<file path="src/rtl/vbus_dma_responder.sv">
// ----------------------------------------------------------------------------
// vbus_dma_responder : stalls the 68000 and serves VDP VBUS DMA reads from memory
// Revision 1.0
// ----------------------------------------------------------------------------
`timescale 1ns/1ps
`default_nettype none

module vbus_dma_responder #(
   parameter int TIMEOUT_CYCLES = 15,
   parameter int CNT_W          = 16
) (
   input  logic             CLK,
   input  logic             RST,
   input  logic             VBUS_DMA_REQ,
   output logic             VBUS_DMA_ACK,
   input  logic             VBUS_SEL,
   input  logic [23:0]      VBUS_ADDR,
   input  logic             VBUS_UDS_N,
   input  logic             VBUS_LDS_N,
   output logic [15:0]      VBUS_DATA,
   output logic             VBUS_DTACK_N,
   input  logic             M68_AS_N,
   output logic             CPU_HALT,
   output logic             MEM_REQ,
   output logic [22:0]      MEM_ADDR,
   output logic [1:0]       MEM_BE,
   input  logic [15:0]      MEM_RDATA,
   input  logic             MEM_VALID,
   output logic [CNT_W-1:0] DMA_WORDS
);

   localparam int TO_W = $clog2(TIMEOUT_CYCLES + 1);

   typedef enum logic [2:0] {
      S_IDLE     = 3'd0,
      S_WAIT_CPU = 3'd1,
      S_GRANTED  = 3'd2,
      S_MEM_WAIT = 3'd3,
      S_ACK      = 3'd4,
      S_RELEASE  = 3'd5
   } state_t;

   state_t            state_q,   state_d;
   logic              ack_q,     ack_d;
   logic              dtack_n_q, dtack_n_d;
   logic [15:0]       data_q,    data_d;
   logic              halt_q,    halt_d;
   logic              mem_req_q, mem_req_d;
   logic [22:0]       mem_addr_q, mem_addr_d;
   logic [1:0]        mem_be_q,  mem_be_d;
   logic [CNT_W-1:0]  words_q,   words_d;
   logic [TO_W-1:0]   wait_q,    wait_d;
   logic              addr_mapped;

   // ROM occupies the bottom 4 MB, work RAM the top 2 MB; everything else reads as open bus
   assign addr_mapped = (VBUS_ADDR <= 24'h3F_FFFF) || (VBUS_ADDR >= 24'hE0_0000);

   always_comb begin
      state_d    = state_q;
      ack_d      = ack_q;
      dtack_n_d  = dtack_n_q;
      data_d     = data_q;
      halt_d     = halt_q;
      mem_req_d  = 1'b0;
      mem_addr_d = mem_addr_q;
      mem_be_d   = mem_be_q;
      words_d    = words_q;
      wait_d     = wait_q;

      case (state_q)
         S_IDLE: begin
            if (VBUS_DMA_REQ) begin
               halt_d  = 1'b1;
               state_d = S_WAIT_CPU;
            end
         end
         S_WAIT_CPU: begin
            if (M68_AS_N) begin
               ack_d   = 1'b1;
               words_d = '0;
               state_d = S_GRANTED;
            end
         end
         S_GRANTED: begin
            if (VBUS_SEL) begin
               if (addr_mapped) begin
                  mem_addr_d = VBUS_ADDR[23:1];
                  mem_be_d   = {~VBUS_UDS_N, ~VBUS_LDS_N};
                  mem_req_d  = 1'b1;
                  wait_d     = '0;
                  state_d    = S_MEM_WAIT;
               end else begin
                  data_d  = 16'hFFFF;
                  state_d = S_ACK;
               end
            end else if (!VBUS_DMA_REQ) begin
               ack_d   = 1'b0;
               state_d = S_RELEASE;
            end
         end
         S_MEM_WAIT: begin
            if (MEM_VALID) begin
               data_d    = MEM_RDATA;
               dtack_n_d = 1'b0;
               state_d   = S_ACK;
            end else if (wait_q == TO_W'(TIMEOUT_CYCLES)) begin
               data_d    = 16'hFFFF;
               dtack_n_d = 1'b0;
               state_d   = S_ACK;
            end else begin
               wait_d = wait_q + TO_W'(1);
            end
         end
         S_ACK: begin
            // Unmapped reads enter here with DTACK still high and assert it one cycle later
            if (!VBUS_SEL) begin
               dtack_n_d = 1'b1;
               words_d   = words_q + CNT_W'(1);
               state_d   = S_GRANTED;
            end else begin
               dtack_n_d = 1'b0;
            end
         end
         S_RELEASE: begin
            halt_d  = 1'b0;
            state_d = S_IDLE;
         end
         default: begin
            state_d = S_IDLE;
         end
      endcase
   end

   always_ff @(posedge CLK) begin
      if (RST) begin
         state_q    <= S_IDLE;
         ack_q      <= 1'b0;
         dtack_n_q  <= 1'b1;
         data_q     <= 16'h0000;
         halt_q     <= 1'b0;
         mem_req_q  <= 1'b0;
         mem_addr_q <= '0;
         mem_be_q   <= '0;
         words_q    <= '0;
         wait_q     <= '0;
      end else begin
         state_q    <= state_d;
         ack_q      <= ack_d;
         dtack_n_q  <= dtack_n_d;
         data_q     <= data_d;
         halt_q     <= halt_d;
         mem_req_q  <= mem_req_d;
         mem_addr_q <= mem_addr_d;
         mem_be_q   <= mem_be_d;
         words_q    <= words_d;
         wait_q     <= wait_d;
      end
   end

   assign VBUS_DMA_ACK = ack_q;
   assign VBUS_DTACK_N = dtack_n_q;
   assign VBUS_DATA    = data_q;
   assign CPU_HALT     = halt_q;
   assign MEM_REQ      = mem_req_q;
   assign MEM_ADDR     = mem_addr_q;
   assign MEM_BE       = mem_be_q;
   assign DMA_WORDS    = words_q;

endmodule

`default_nettype wire

</file>
<file path="config.mk">
export PLATFORM = asap7
export DESIGN_NAME = vbus_dma_responder
export DESIGN_NICKNAME = d
export VERILOG_FILES = /design/src/rtl/vbus_dma_responder.sv
export SDC_FILE = /design/constraint.sdc
export NUM_CORES = 1
export LEC_CHECK = 0
export BUFFER_PORTS_ARGS = -buffer_cell BUFx2_ASAP7_75t_R
export CORE_MARGIN = 1
export CORE_UTILIZATION = 28
export CORNER = WC
export DETAILED_ROUTE_END_ITERATION = 6
export PLACE_DENSITY_LB_ADDON = 0.25
export SLEW_MARGIN = 20
export SYNTH_ARGS = -nofsm -noshare
export SYNTH_HDL_FRONTEND = slang
export SYNTH_SLANG_ARGS = --single-unit
</file>
<file path="constraint.sdc">
# times in ps, capacitances in fF
create_clock -name CLK -period 950 [get_ports CLK]
set_input_delay 47.5 -clock CLK [delete_from_list [all_inputs] [get_ports CLK]]
set_output_delay 47.5 -clock CLK [all_outputs]
set_load 5 [all_outputs]
</file>
==> results by group, run 1 <==
Global route
  • First-pass GRT wire length: around 1.7 mm
  • Vias in the first global route: around 3700
  • Total grt overflow: 0
  • Gr busiest metal: M2
  • M4 Usage GRT: under 10%
  • M2 Usage GRT: approximately an eighth
  • M3 usage: 10.7%
  • Largest net degree at the start of global routing: 33
  • GRT Total Usage: around 5.6%

Drt
  • Pre-antenna DRT Iters: 4
  • DRT iter0 DRCs: 66
  • DRC Markers: 0
  • Wirelength per Cell: roughly 1.7 um
  • Post-route ant nets: 0
  • Via-to-Cell Ratio: between 6 and 7
  • Vias: 3780
  • Total length of routed wires: around 1.1 mm

Power and ir drop
  • Maximum vdd ir drop: 0.802 mV
  • Power Internal: between 0.0001 and 0.00015 W
  • Power per cell area: about 3400 nW/um2
  • Sw frac: 37.6%
  • P_sw: slightly below 0.00008 W
  • Leakage: about 790 nW
  • Clk pwr share: 20.8%
  • Flop pwr share: between 40 and 50%
  • Power share of the combinational group: around 36%

Status
  • Outcome: finished clean

Timing
  • Final setup viols: 0
  • Worst-Margin Slew: between 200 and 250 ps
  • TNS Setup: 0 ps
  • Final period util: between 60% and 70%
  • FMAX: ~1700 MHz
  • Hold Vio Cnt, Final: 0
  • Clk_skew: about 5.8 ps
  • RSZ-0062 raised after global routing: false
  • Final WS setup: ~350 ps
  • Crit path time final: approximately 600 ps
  • Max transition margin: 33.0%
  • Max-slew violation count: 0

Layout
  • N_diodes: 0
  • Share of layout cells above drive strength 1: about 45%
  • Post-Layout Inst Area: around 61 um2
  • Filler cell count: roughly 880
  • Reg area: about 20 um2
  • Nets: roughly 570
  • Multi-input gate area: about 22 um2
  • Layout area overhead: 22.7%

Place
  • DP Area: 56.6 um2
  • Port buffer count: between 100 and 150
  • Post-DP HPWL: about 760 um
  • Final Wtd Congestion: about 0.55
  • Worst slack at placement: 349 ps

Clocking
  • Clock slew at reported path FFs: around 35 ps
  • Clk sinks: 68
  • Clock root buffer master: BUFx4
  • Clock latency on the worst-skew pair: 93 ps
  • Post-CTS setup buffers: 0
  • CTS H-Tree Depth: 3
  • CTS tree: done
  • CTS max path bufs: 2
  • CTS Buf Count: 9

Hold path
  • Worst hold path cell count: 2
  • HP Class: primary input to register

Job
  • Max Cap Viol: 0

Floorplanning
  • Die area: 236 um2
  • Row count: 49
  • Core footprint: around 180 um2
  • Initial Util: about 28%
  • Die span in x: between 15 and 20 um
  • Io pins: 109
  • Die height: between 15 and 20 um

Setup path
  • CP max FO: 30
  • Crit end category: register
  • Worst Path Required: around 1000 ps
  • Worst-case reg-to-reg path depth: 4
  • Startpoint types: register
  • WS Path Type: register to register
  • Arrival time worst endpoint: about 670 ps

Yosys
  • Synth warnings: 1
  • Unique cell type count in the Yosys netlist: 33
  • Post-Syn Area per Cell: 0.123 um2
  • Biggest area consumer among synthesized cells: DFFHQNx1
  • Synthesis-stage register bit count: 68
  • Syn Nets: 455
  • Most frequent cell after synthesis: INVx1
  • Synth Cell Area: 49.9 um2
  • List of most frequent post-synthesis cells: INVx1, DFFHQNx1, BUFx2, AO21x1, OA211x2
  • Top_reg_cell synth: DFFHQNx1
  • Top post-synthesis cells by area: DFFHQNx1, INVx1, OA211x2
  • FFs w/ async S/R, synth: 0%
  • Post-synthesis sequential area ratio: between 30 and 40%
  • Post-synth top area share: a little under 40%
  • Synthesized netlist cell count: 407
==> per-layer routing <==
metal	routed length [um]	part of all wire (%)
M4	95	8.9
M2	419	39
M5	73	6.8
M7	0	0
M3	480	45
M6	0	0
==> cell families after synthesis <==
family	after synthesis	share of synthesized area, %
compound gates	118	28.7
xor+xnor	4	1.29
buf+inv	140	16.1
flops	68	39.7
simple gates	77	14.1
==> state kept, by name, summed over array words and instances (netlist names) <==
| name | flops |
|---|---|
| wait_q | 4 |
| VBUS_DATA | 16 |
| MEM_REQ | 1 |
| VBUS_DTACK_N | 1 |
| state_q | 3 |
| DMA_WORDS | 16 |
| MEM_ADDR | 23 |
| CPU_HALT | 1 |
| MEM_BE | 2 |
| VBUS_DMA_ACK | 1 |
==> path summary, 6_finish.rpt <==
kind,from,end,slack [ps]
min,VBUS_ADDR[22],MEM_ADDR[22],8
max reg2reg,state_q[0],MEM_ADDR[18],348
max,state_q[0],MEM_ADDR[18],348
min reg2reg,DMA_WORDS[6],DMA_WORDS[6],86
==> through the flow <==
step / utilization (%) / power (W) / hold WS, ps / instances
4_1_cts: 34.7 / 0.000211 / 1.03 / 618
3_5_place_dp: 32.2 / 0.000167 / 86.1 / 564
5_1_grt: 34.8 / 0.000218 / 0.0118 / 621
6_report: 34.8 / 0.000211 / 8.27 / 621
2_1_floorplan: - / 0.000157 / 60.8 / 407
3_3_place_gp: 32.2 / 0.000167 / 85.9 / 564
==> power groups by stage <==
stage	clock, W	sequential (W)	combinational, W
2_1_floorplan	0	0.0000908	0.0000664
3_3_place_gp	0	0.0000943	0.0000723
3_5_place_dp	0	0.0000942	0.0000726
4_1_cts	0.0000451	0.0000914	0.0000749
5_1_grt	0.0000472	0.0000921	0.0000791
6_report	0.0000439	0.0000913	0.0000755
==> critical path, stage by stage, from the launching register on <==
cell      delay, ps
DFFHQNx1        150
OA211x2         158
NAND2x1         124
BUFx2            91
OA211x2          54
==> cell usage in the layout, fill, tap and decap left out, types with 2 or more instances in the layout <==
cell / count
AO21x1: 36
AO221x1: 2
OR4x1: 5
BUFx4: 9
OR3x1: 9
INVx1: 88
OA21x2: 12
AND4x1: 4
OAI21x1: 4
BUFx4f: 2
AOI21x1: 6
OR5x1: 3
AND2x2: 11
NOR2x1: 14
OA211x2: 33
AND3x2: 2
AO21x2: 2
INVx2: 2
INVx3: 4
OR2x2: 2
NAND2x1: 10
INVx6: 2
BUFx2: 148
XNOR2x2: 4
DFFHQNx1: 68
AO32x1: 2
AND3x1: 15
AOI221x1: 16
AOI211x1: 2
==> area by class of cell <==
class | count | area share (%)
multi-input cells | 199 | 36.0
flip-flops and latches | 68 | 32.4
repair buffers | 150 | 18.0
inverters | 90 | 6.48
well taps | 98 | 4.67
clock buffers | 9 | 1.50
clock inverters | 7 | 1.02
==> timing repair <==
item                       4_1_cts  5_1_grt
gates resized for setup          0        0
hold buffers                    38        1
setup endpoints to repair        0        0
hold endpoints to repair        38        1
Note: power is estimated with default switching activity, not from simulation.
==> run 2: changes to the inputs <==
- clock period: 950 -> 580 ps (I/O delays scaled with it)
==> run 2 against run 1 <==
Via count increased by 4.5%. Clock power increased by 120%. Worst hold slack worse by 0.96 ps. Non-clock buffer count is 39 higher. Clock skew decreased by 0.085 ps. Sequential share of layout area fell by 1.8 points. Die area unchanged. Sequential power increased by 59%. Cell count rose by 6.3%. Count of clock-buffer cells in the layout increased by 3. Critical path type unchanged. Highest routed layer unchanged.
==> results by group, run 2 (synthesized netlist as in run 1, its figures left out) <==
Status
  • Outcome: finished clean

Timing
  • RSZ-0062 raised after global routing: false
  • TNS Setup: 0 ps
  • Hold Vio Cnt, Final: 0
  • Final setup viols: 0
  • Worst-Margin Slew: 197 ps
  • Max-slew violation count: 0
  • FMAX: around 2200 MHz
  • Final period util: between 70% and 80%
  • Hold slack: around 7.3 ps
  • Crit path time final: roughly 460 ps
  • Max transition margin: between 30% and 40%
  • Clk_skew: 5.73 ps

Clocking
  • CTS H-Tree Depth: 3
  • CTS Buf Count: 9
  • Post-CTS setup buffers: 0
  • CTS max path bufs: 2
  • CTS tree: done
  • Post_cts resized: 0
  • Clk sinks: 68
  • Clock slew at reported path FFs: between 30 and 40 ps
  • Clock latency on the worst-skew pair: 93 ps
  • Clock root buffer master: BUFx4

Drt
  • Pre-antenna DRT Iters: 2
  • Vias: around 4000
  • Uppermost routed layer: M5
  • Wirelength per Cell: 1.68 um
  • Via-to-Cell Ratio: approximately 6.0
  • Post-route ant nets: 0
  • WL M4: ~88 um
  • Total length of routed wires: between 1 and 1.5 mm
  • DRT iter0 DRCs: 84
  • WL M2: 446 um
  • Routed M3 length: 504 um
  • DRC Markers: 0

Setup path
  • Worst-case reg-to-reg path depth: 6
  • CP max FO: 10
  • CP bufs+invs: 1
  • R2R Path End: DMA_WORDS[15]
  • FF-to-FF setup slack: 124 ps
  • Startpoint types: register
  • Worst Path Required: about 680 ps
  • Arrival time worst endpoint: around 550 ps
  • CP top delay family: simple AND/OR/NAND/NOR gates
  • Critical path depth: 6
  • Setup crit end: DMA_WORDS[15]
  • Worst r2r src: DMA_WORDS[1]
  • Crit. Startpoint: DMA_WORDS[1]
  • WS Path Type: register to register
  • Worst stage delay on the critical path: between 90 and 100 ps
  • CP max-delay cell: DFFHQNx1
  • Crit end category: register
  • CP cell instances: OR3x1 -> OR5x1 -> AOI211x1 -> BUFx2 -> AOI21x1 -> OA21x2

Layout
  • Post-Layout Inst Area: about 65 um2
  • Share of layout cells above drive strength 1: around 49%
  • Nets: roughly 600
  • Multi-input gate area: about 22 um2
  • N_diodes: 0
  • Post-Layout Cell Count: 660
  • Reg area: 19.8 um2
  • Layout area overhead: 29.7%
  • Leading cell types in the layout, fill and taps excluded: BUFx2, INVx1, DFFHQNx1
  • Filler cell count: between 800 and 900
  • Number of flip-flops in the largest register: 23
  • Leading cell type in the layout, fill and taps excluded: BUFx2

Floorplanning
  • Io pins: between 100 and 150
  • Die area: roughly 240 um2
  • Die span in x: approximately 15 um
  • Die height: between 15 and 20 um
  • Row count: 49
  • Core footprint: between 150 and 200 um2
  • Initial Util: between 20% and 30%

Place
  • Port buffer count: around 110
  • Post-DP HPWL: between 700 and 800 um
  • Placed Cells: 571
  • DP Area: approximately 57 um2
  • Final Wtd Congestion: about 0.53

Power and ir drop
  • Leakage: 851 nW
  • Power Total: between 0.0003 and 0.0004 W
  • Maximum vdd ir drop: around 1.1 mV
  • Power per cell area: 5790 nW/um2

Global route
  • Largest net degree at the start of global routing: 30
  • GRT Total Usage: 5.96%
  • Total grt overflow: 0
  • Vias in the first global route: just under 4000
  • First-pass GRT wire length: about 1.8 mm

Hold path
  • HP Class: primary input to register

Job
  • Max Cap Viol: 0
==> run 2: changes by cell type in the layout (fill, tap and decap cells not counted) <==
| cell | before | now |
|---|---|---|
| BUFx2 | 148 | 187 |
| BUFx4f | 2 | 3 |
| BUFx24 | 0 | 2 |
| INVx6 | 2 | 0 |
| INVx5 | 1 | 0 |
==> run 2: final cells by class <==
type,count,area share (%)
Clock buffer,12,2.95
Inverter,90,6.13
Clock inverter,4,0.450
Sequential cell,68,30.6
Tap cell,98,4.41
Timing Repair Buffer,189,21.4
Multi-Input combinational cell,199,34.0
==> run 2: what timing repair did <==
item / 4_1_cts / 5_1_grt
endpoints found under the hold margin: 44 / 13
endpoints found under the setup margin: 0 / 0
hold buffers: 58 / 13
==> run 2: layer usage <==
metal	GRT usage, %	up-vias
M5	2.76	0
M1	-	1638
M7	0	-
M2	12.7	2051
M6	0	0
M3	11.2	182
M4	2.74	79
==> run 2: worst min path at each step <==
| stage | startpoint | to | slack [ps] | depth (start not counted) |
|---|---|---|---|---|
| 5_1_grt | VBUS_ADDR[3] | MEM_ADDR[2] | 0.4 | 3 |
| 6_report | VBUS_ADDR[16] | MEM_ADDR[15] | 7 | 3 |
| 3_5_place_dp | MEM_RDATA[11] | VBUS_DATA[11] | 71 | 3 |
| 2_1_floorplan | MEM_RDATA[10] | VBUS_DATA[10] | 42 | 2 |
| 3_3_place_gp | MEM_RDATA[6] | VBUS_DATA[6] | 70 | 3 |
| 4_1_cts | MEM_VALID | wait_q[0] | 1 | 4 |
==> run 2: power by group <==
part	leakage (nW)	switching (W)	internal, W
clock network	40.8	0.0000423	0.0000535
logic	635	0.0000773	0.0000559
registers	175	0.00000935	0.000136
==> run 2: stage by stage <==
stage	util [%]	worst slack [ps]
after floorplan	-	173
after global placement	32.5	127
after detailed placement	32.5	122
after CTS	36.2	116
after global routing	36.8	105
final	36.8	124
==> run 2: tightest hold or removal path: cells and delay by family <==
family | cells | cell delay (ps)
buffers and inverters | 2 | 50
AO/OA/AOI/OAI | 1 | 46
==> run 3: changes to the inputs <==
- clock period: 580 -> 370 ps (I/O delays scaled with it)
==> run 3 against run 2 <==
The run now ends with setup timing unresolved. Clock skew is 0.79 ps higher. Sequential share of layout area is 2.2 points lower. Non-clock buffer count is 60 higher. Count of clock-buffer cells in the layout stayed put. Via count is 7.1% higher. Setup slack worse by 140 ps. Sequential cell count stayed put. Critical path depth stayed put. Critical path type unchanged. Largest cell class unchanged. Largest power group is now combinational cells. Highest routed layer unchanged.
==> results by group, run 3 (synthesized netlist as in run 1, its figures left out) <==
Layout
  • Post-Layout Cell Count: 720
  • N_diodes: 0
  • Share of layout cells above drive strength 1: 54.2%
  • Leading cell type in the layout, fill and taps excluded: BUFx2
  • Number of flip-flops in the largest register: 23
  • Layout area overhead: 40.0%
  • Leading cell types in the layout, fill and taps excluded: BUFx2, INVx1, DFFHQNx1
  • Nets: 665
  • Final Util: 39.7%

Power and ir drop
  • Power Internal: 0.000402 W
  • Leakage: ~970 nW
  • Flop pwr share: between 30 and 40%
  • Sw frac: between 30 and 40%
  • Power per cell area: 8740 nW/um2
  • Power share of the combinational group: around two fifths
  • Maximum vdd ir drop: 1.95 mV
  • Power Total: 0.000611 W
  • Clk pwr share: around 25%
  • P_sw: between 0.0002 and 0.00025 W

Timing
  • RSZ-0062 raised after global routing: true
  • Hold Vio Cnt, Final: 0
  • Final setup viols: 24
  • Hold slack: between 6 and 7 ps
  • Max transition margin: 48.6%
  • Crit path time final: slightly below 400 ps
  • Max-slew violation count: 0
  • FMAX: 2590 MHz
  • Final period util: 104%
  • Worst-Margin Slew: ~160 ps
  • Final WS setup: -15.8 ps
  • Clk_skew: approximately 6.5 ps

Drt
  • DRT iter0 DRCs: 65
  • Total length of routed wires: 1.14 mm
  • Via-to-Cell Ratio: 5.87
  • Post-route ant nets: 0
  • Wirelength per Cell: 1.59 um
  • Vias: roughly 4200
  • Pre-antenna DRT Iters: 4
  • DRC Markers: 0

Setup path
  • Worst-case reg-to-reg path depth: 6
  • WS Path Type: register to register
  • Crit. Startpoint: DMA_WORDS[0]
  • CP max FO: 5
  • R2R Path End: DMA_WORDS[7]
  • Arrival time worst endpoint: about 470 ps
  • Worst r2r src: DMA_WORDS[0]
  • Crit end category: register
  • Startpoint types: register
  • Setup crit end: DMA_WORDS[7]
  • FF-to-FF setup slack: -16 ps
  • Worst Path Required: 459 ps

Job
  • Max Cap Viol: 0

Clocking
  • CTS tree: done
  • Clock root buffer master: BUFx4
  • Clock slew at reported path FFs: about 37 ps
  • CTS Buf Count: 9
  • Clk sinks: a little under 70
  • CTS H-Tree Depth: 3
  • CTS max path bufs: 2
  • Clock latency on the worst-skew pair: slightly above 90 ps

Place
  • Post-DP HPWL: 807 um
  • Final Wtd Congestion: 0.561
  • Port buffer count: roughly 110
  • Placed Cells: between 600 and 700
  • Worst slack at placement: -13.1 ps

Status
  • Outcome: finished, violations left
  • Failing checks: setup timing

Floorplanning
  • Die height: roughly 15 um
  • Row count: 49
  • Die area: around 240 um2
  • Die span in x: between 15 and 20 um
  • Initial Util: between 20 and 30%
  • Core footprint: between 150 and 200 um2
  • Io pins: around 110

Global route
  • First-pass GRT wire length: around 1.8 mm
  • Largest net degree at the start of global routing: 30
  • Vias in the first global route: around 4200
  • Total grt overflow: 0
  • GRT Total Usage: 6.08%

Hold path
  • HP Class: primary input to register
## run 3: changes by cell type in the layout (fill, tap and decap cells not counted)
| cell | previous run | this run |
|---|---|---|
| BUFx10 | 0 | 1 |
| BUFx3 | 0 | 8 |
| BUFx12f | 0 | 1 |
| NAND2x1 | 10 | 9 |
| BUFx2 | 187 | 234 |
| BUFx4f | 3 | 2 |
| NAND2x2 | 0 | 1 |
| BUFx6f | 0 | 4 |
## run 3: area by class of cell
class                           count  area [um2]
Sequential cell                    68        19.8
Clock inverter                      4       0.292
Tap cell                           98        2.86
Inverter                           90        3.97
Clock buffer                       12        1.91
Fill cell                         894         106
Timing Repair Buffer              249        18.9
Multi-Input combinational cell    199        22.1
## run 3: power groups by stage
stage          Combinational, W  Clock [W]  Sequential (W)
5_1_grt                0.000247   0.000159        0.000227
4_1_cts                0.000229   0.000153        0.000226
6_report               0.000235   0.000150        0.000225
2_1_floorplan          0.000175          0        0.000233
3_5_place_dp           0.000217          0        0.000233
3_3_place_gp           0.000216          0        0.000233
## run 3: layer usage
metal / up-vias / global-route usage (%) / routed length, um
M1: 1758 / - / -
M2: 2192 / 12.1 / 431
M3: 197 / 12.2 / 555
M4: 82 / 2.61 / 82
M5: 0 / 2.92 / 73
M6: 0 / 0 / 0
M7: - / 0 / 0
## run 3: critical path: stages, from the launching register on
cell,delay [ps]
DFFHQNx1,87
OR3x1,53
OR5x1,72
AOI211x1,39
BUFx3,46
XNOR2x2,55
AND2x2,29
## run 3: how the worst min path moves through the flow
stage	startpoint	end	slack [ps]	cells after the start
CTS	MEM_RDATA[14]	VBUS_DATA[14]	3	5
finish	MEM_RDATA[14]	VBUS_DATA[14]	7	5
global placement	MEM_RDATA[8]	VBUS_DATA[8]	60	3
detailed placement	MEM_RDATA[6]	VBUS_DATA[6]	60	3
global route	MEM_RDATA[6]	VBUS_DATA[6]	0.9	5
floorplan	MEM_RDATA[10]	VBUS_DATA[10]	32	2
## run 3: repair_timing
action	4_1_cts	5_1_grt
pin swaps	3	6
gates resized for setup	1	6
hold endpoints to repair	49	1
hold buffers	84	1
endpoints found under the setup margin	25	52
setup buffers	3	7
cloned	0	1
## run 3: per-stage QoR
step           area (um2)  TNS (ps)
6_report             69.9      -226
5_1_grt              69.9      -549
4_1_cts              68.9      -237
3_5_place_dp         60.3     -83.7
3_3_place_gp         60.3     -45.4
2_1_floorplan        50.3      -577
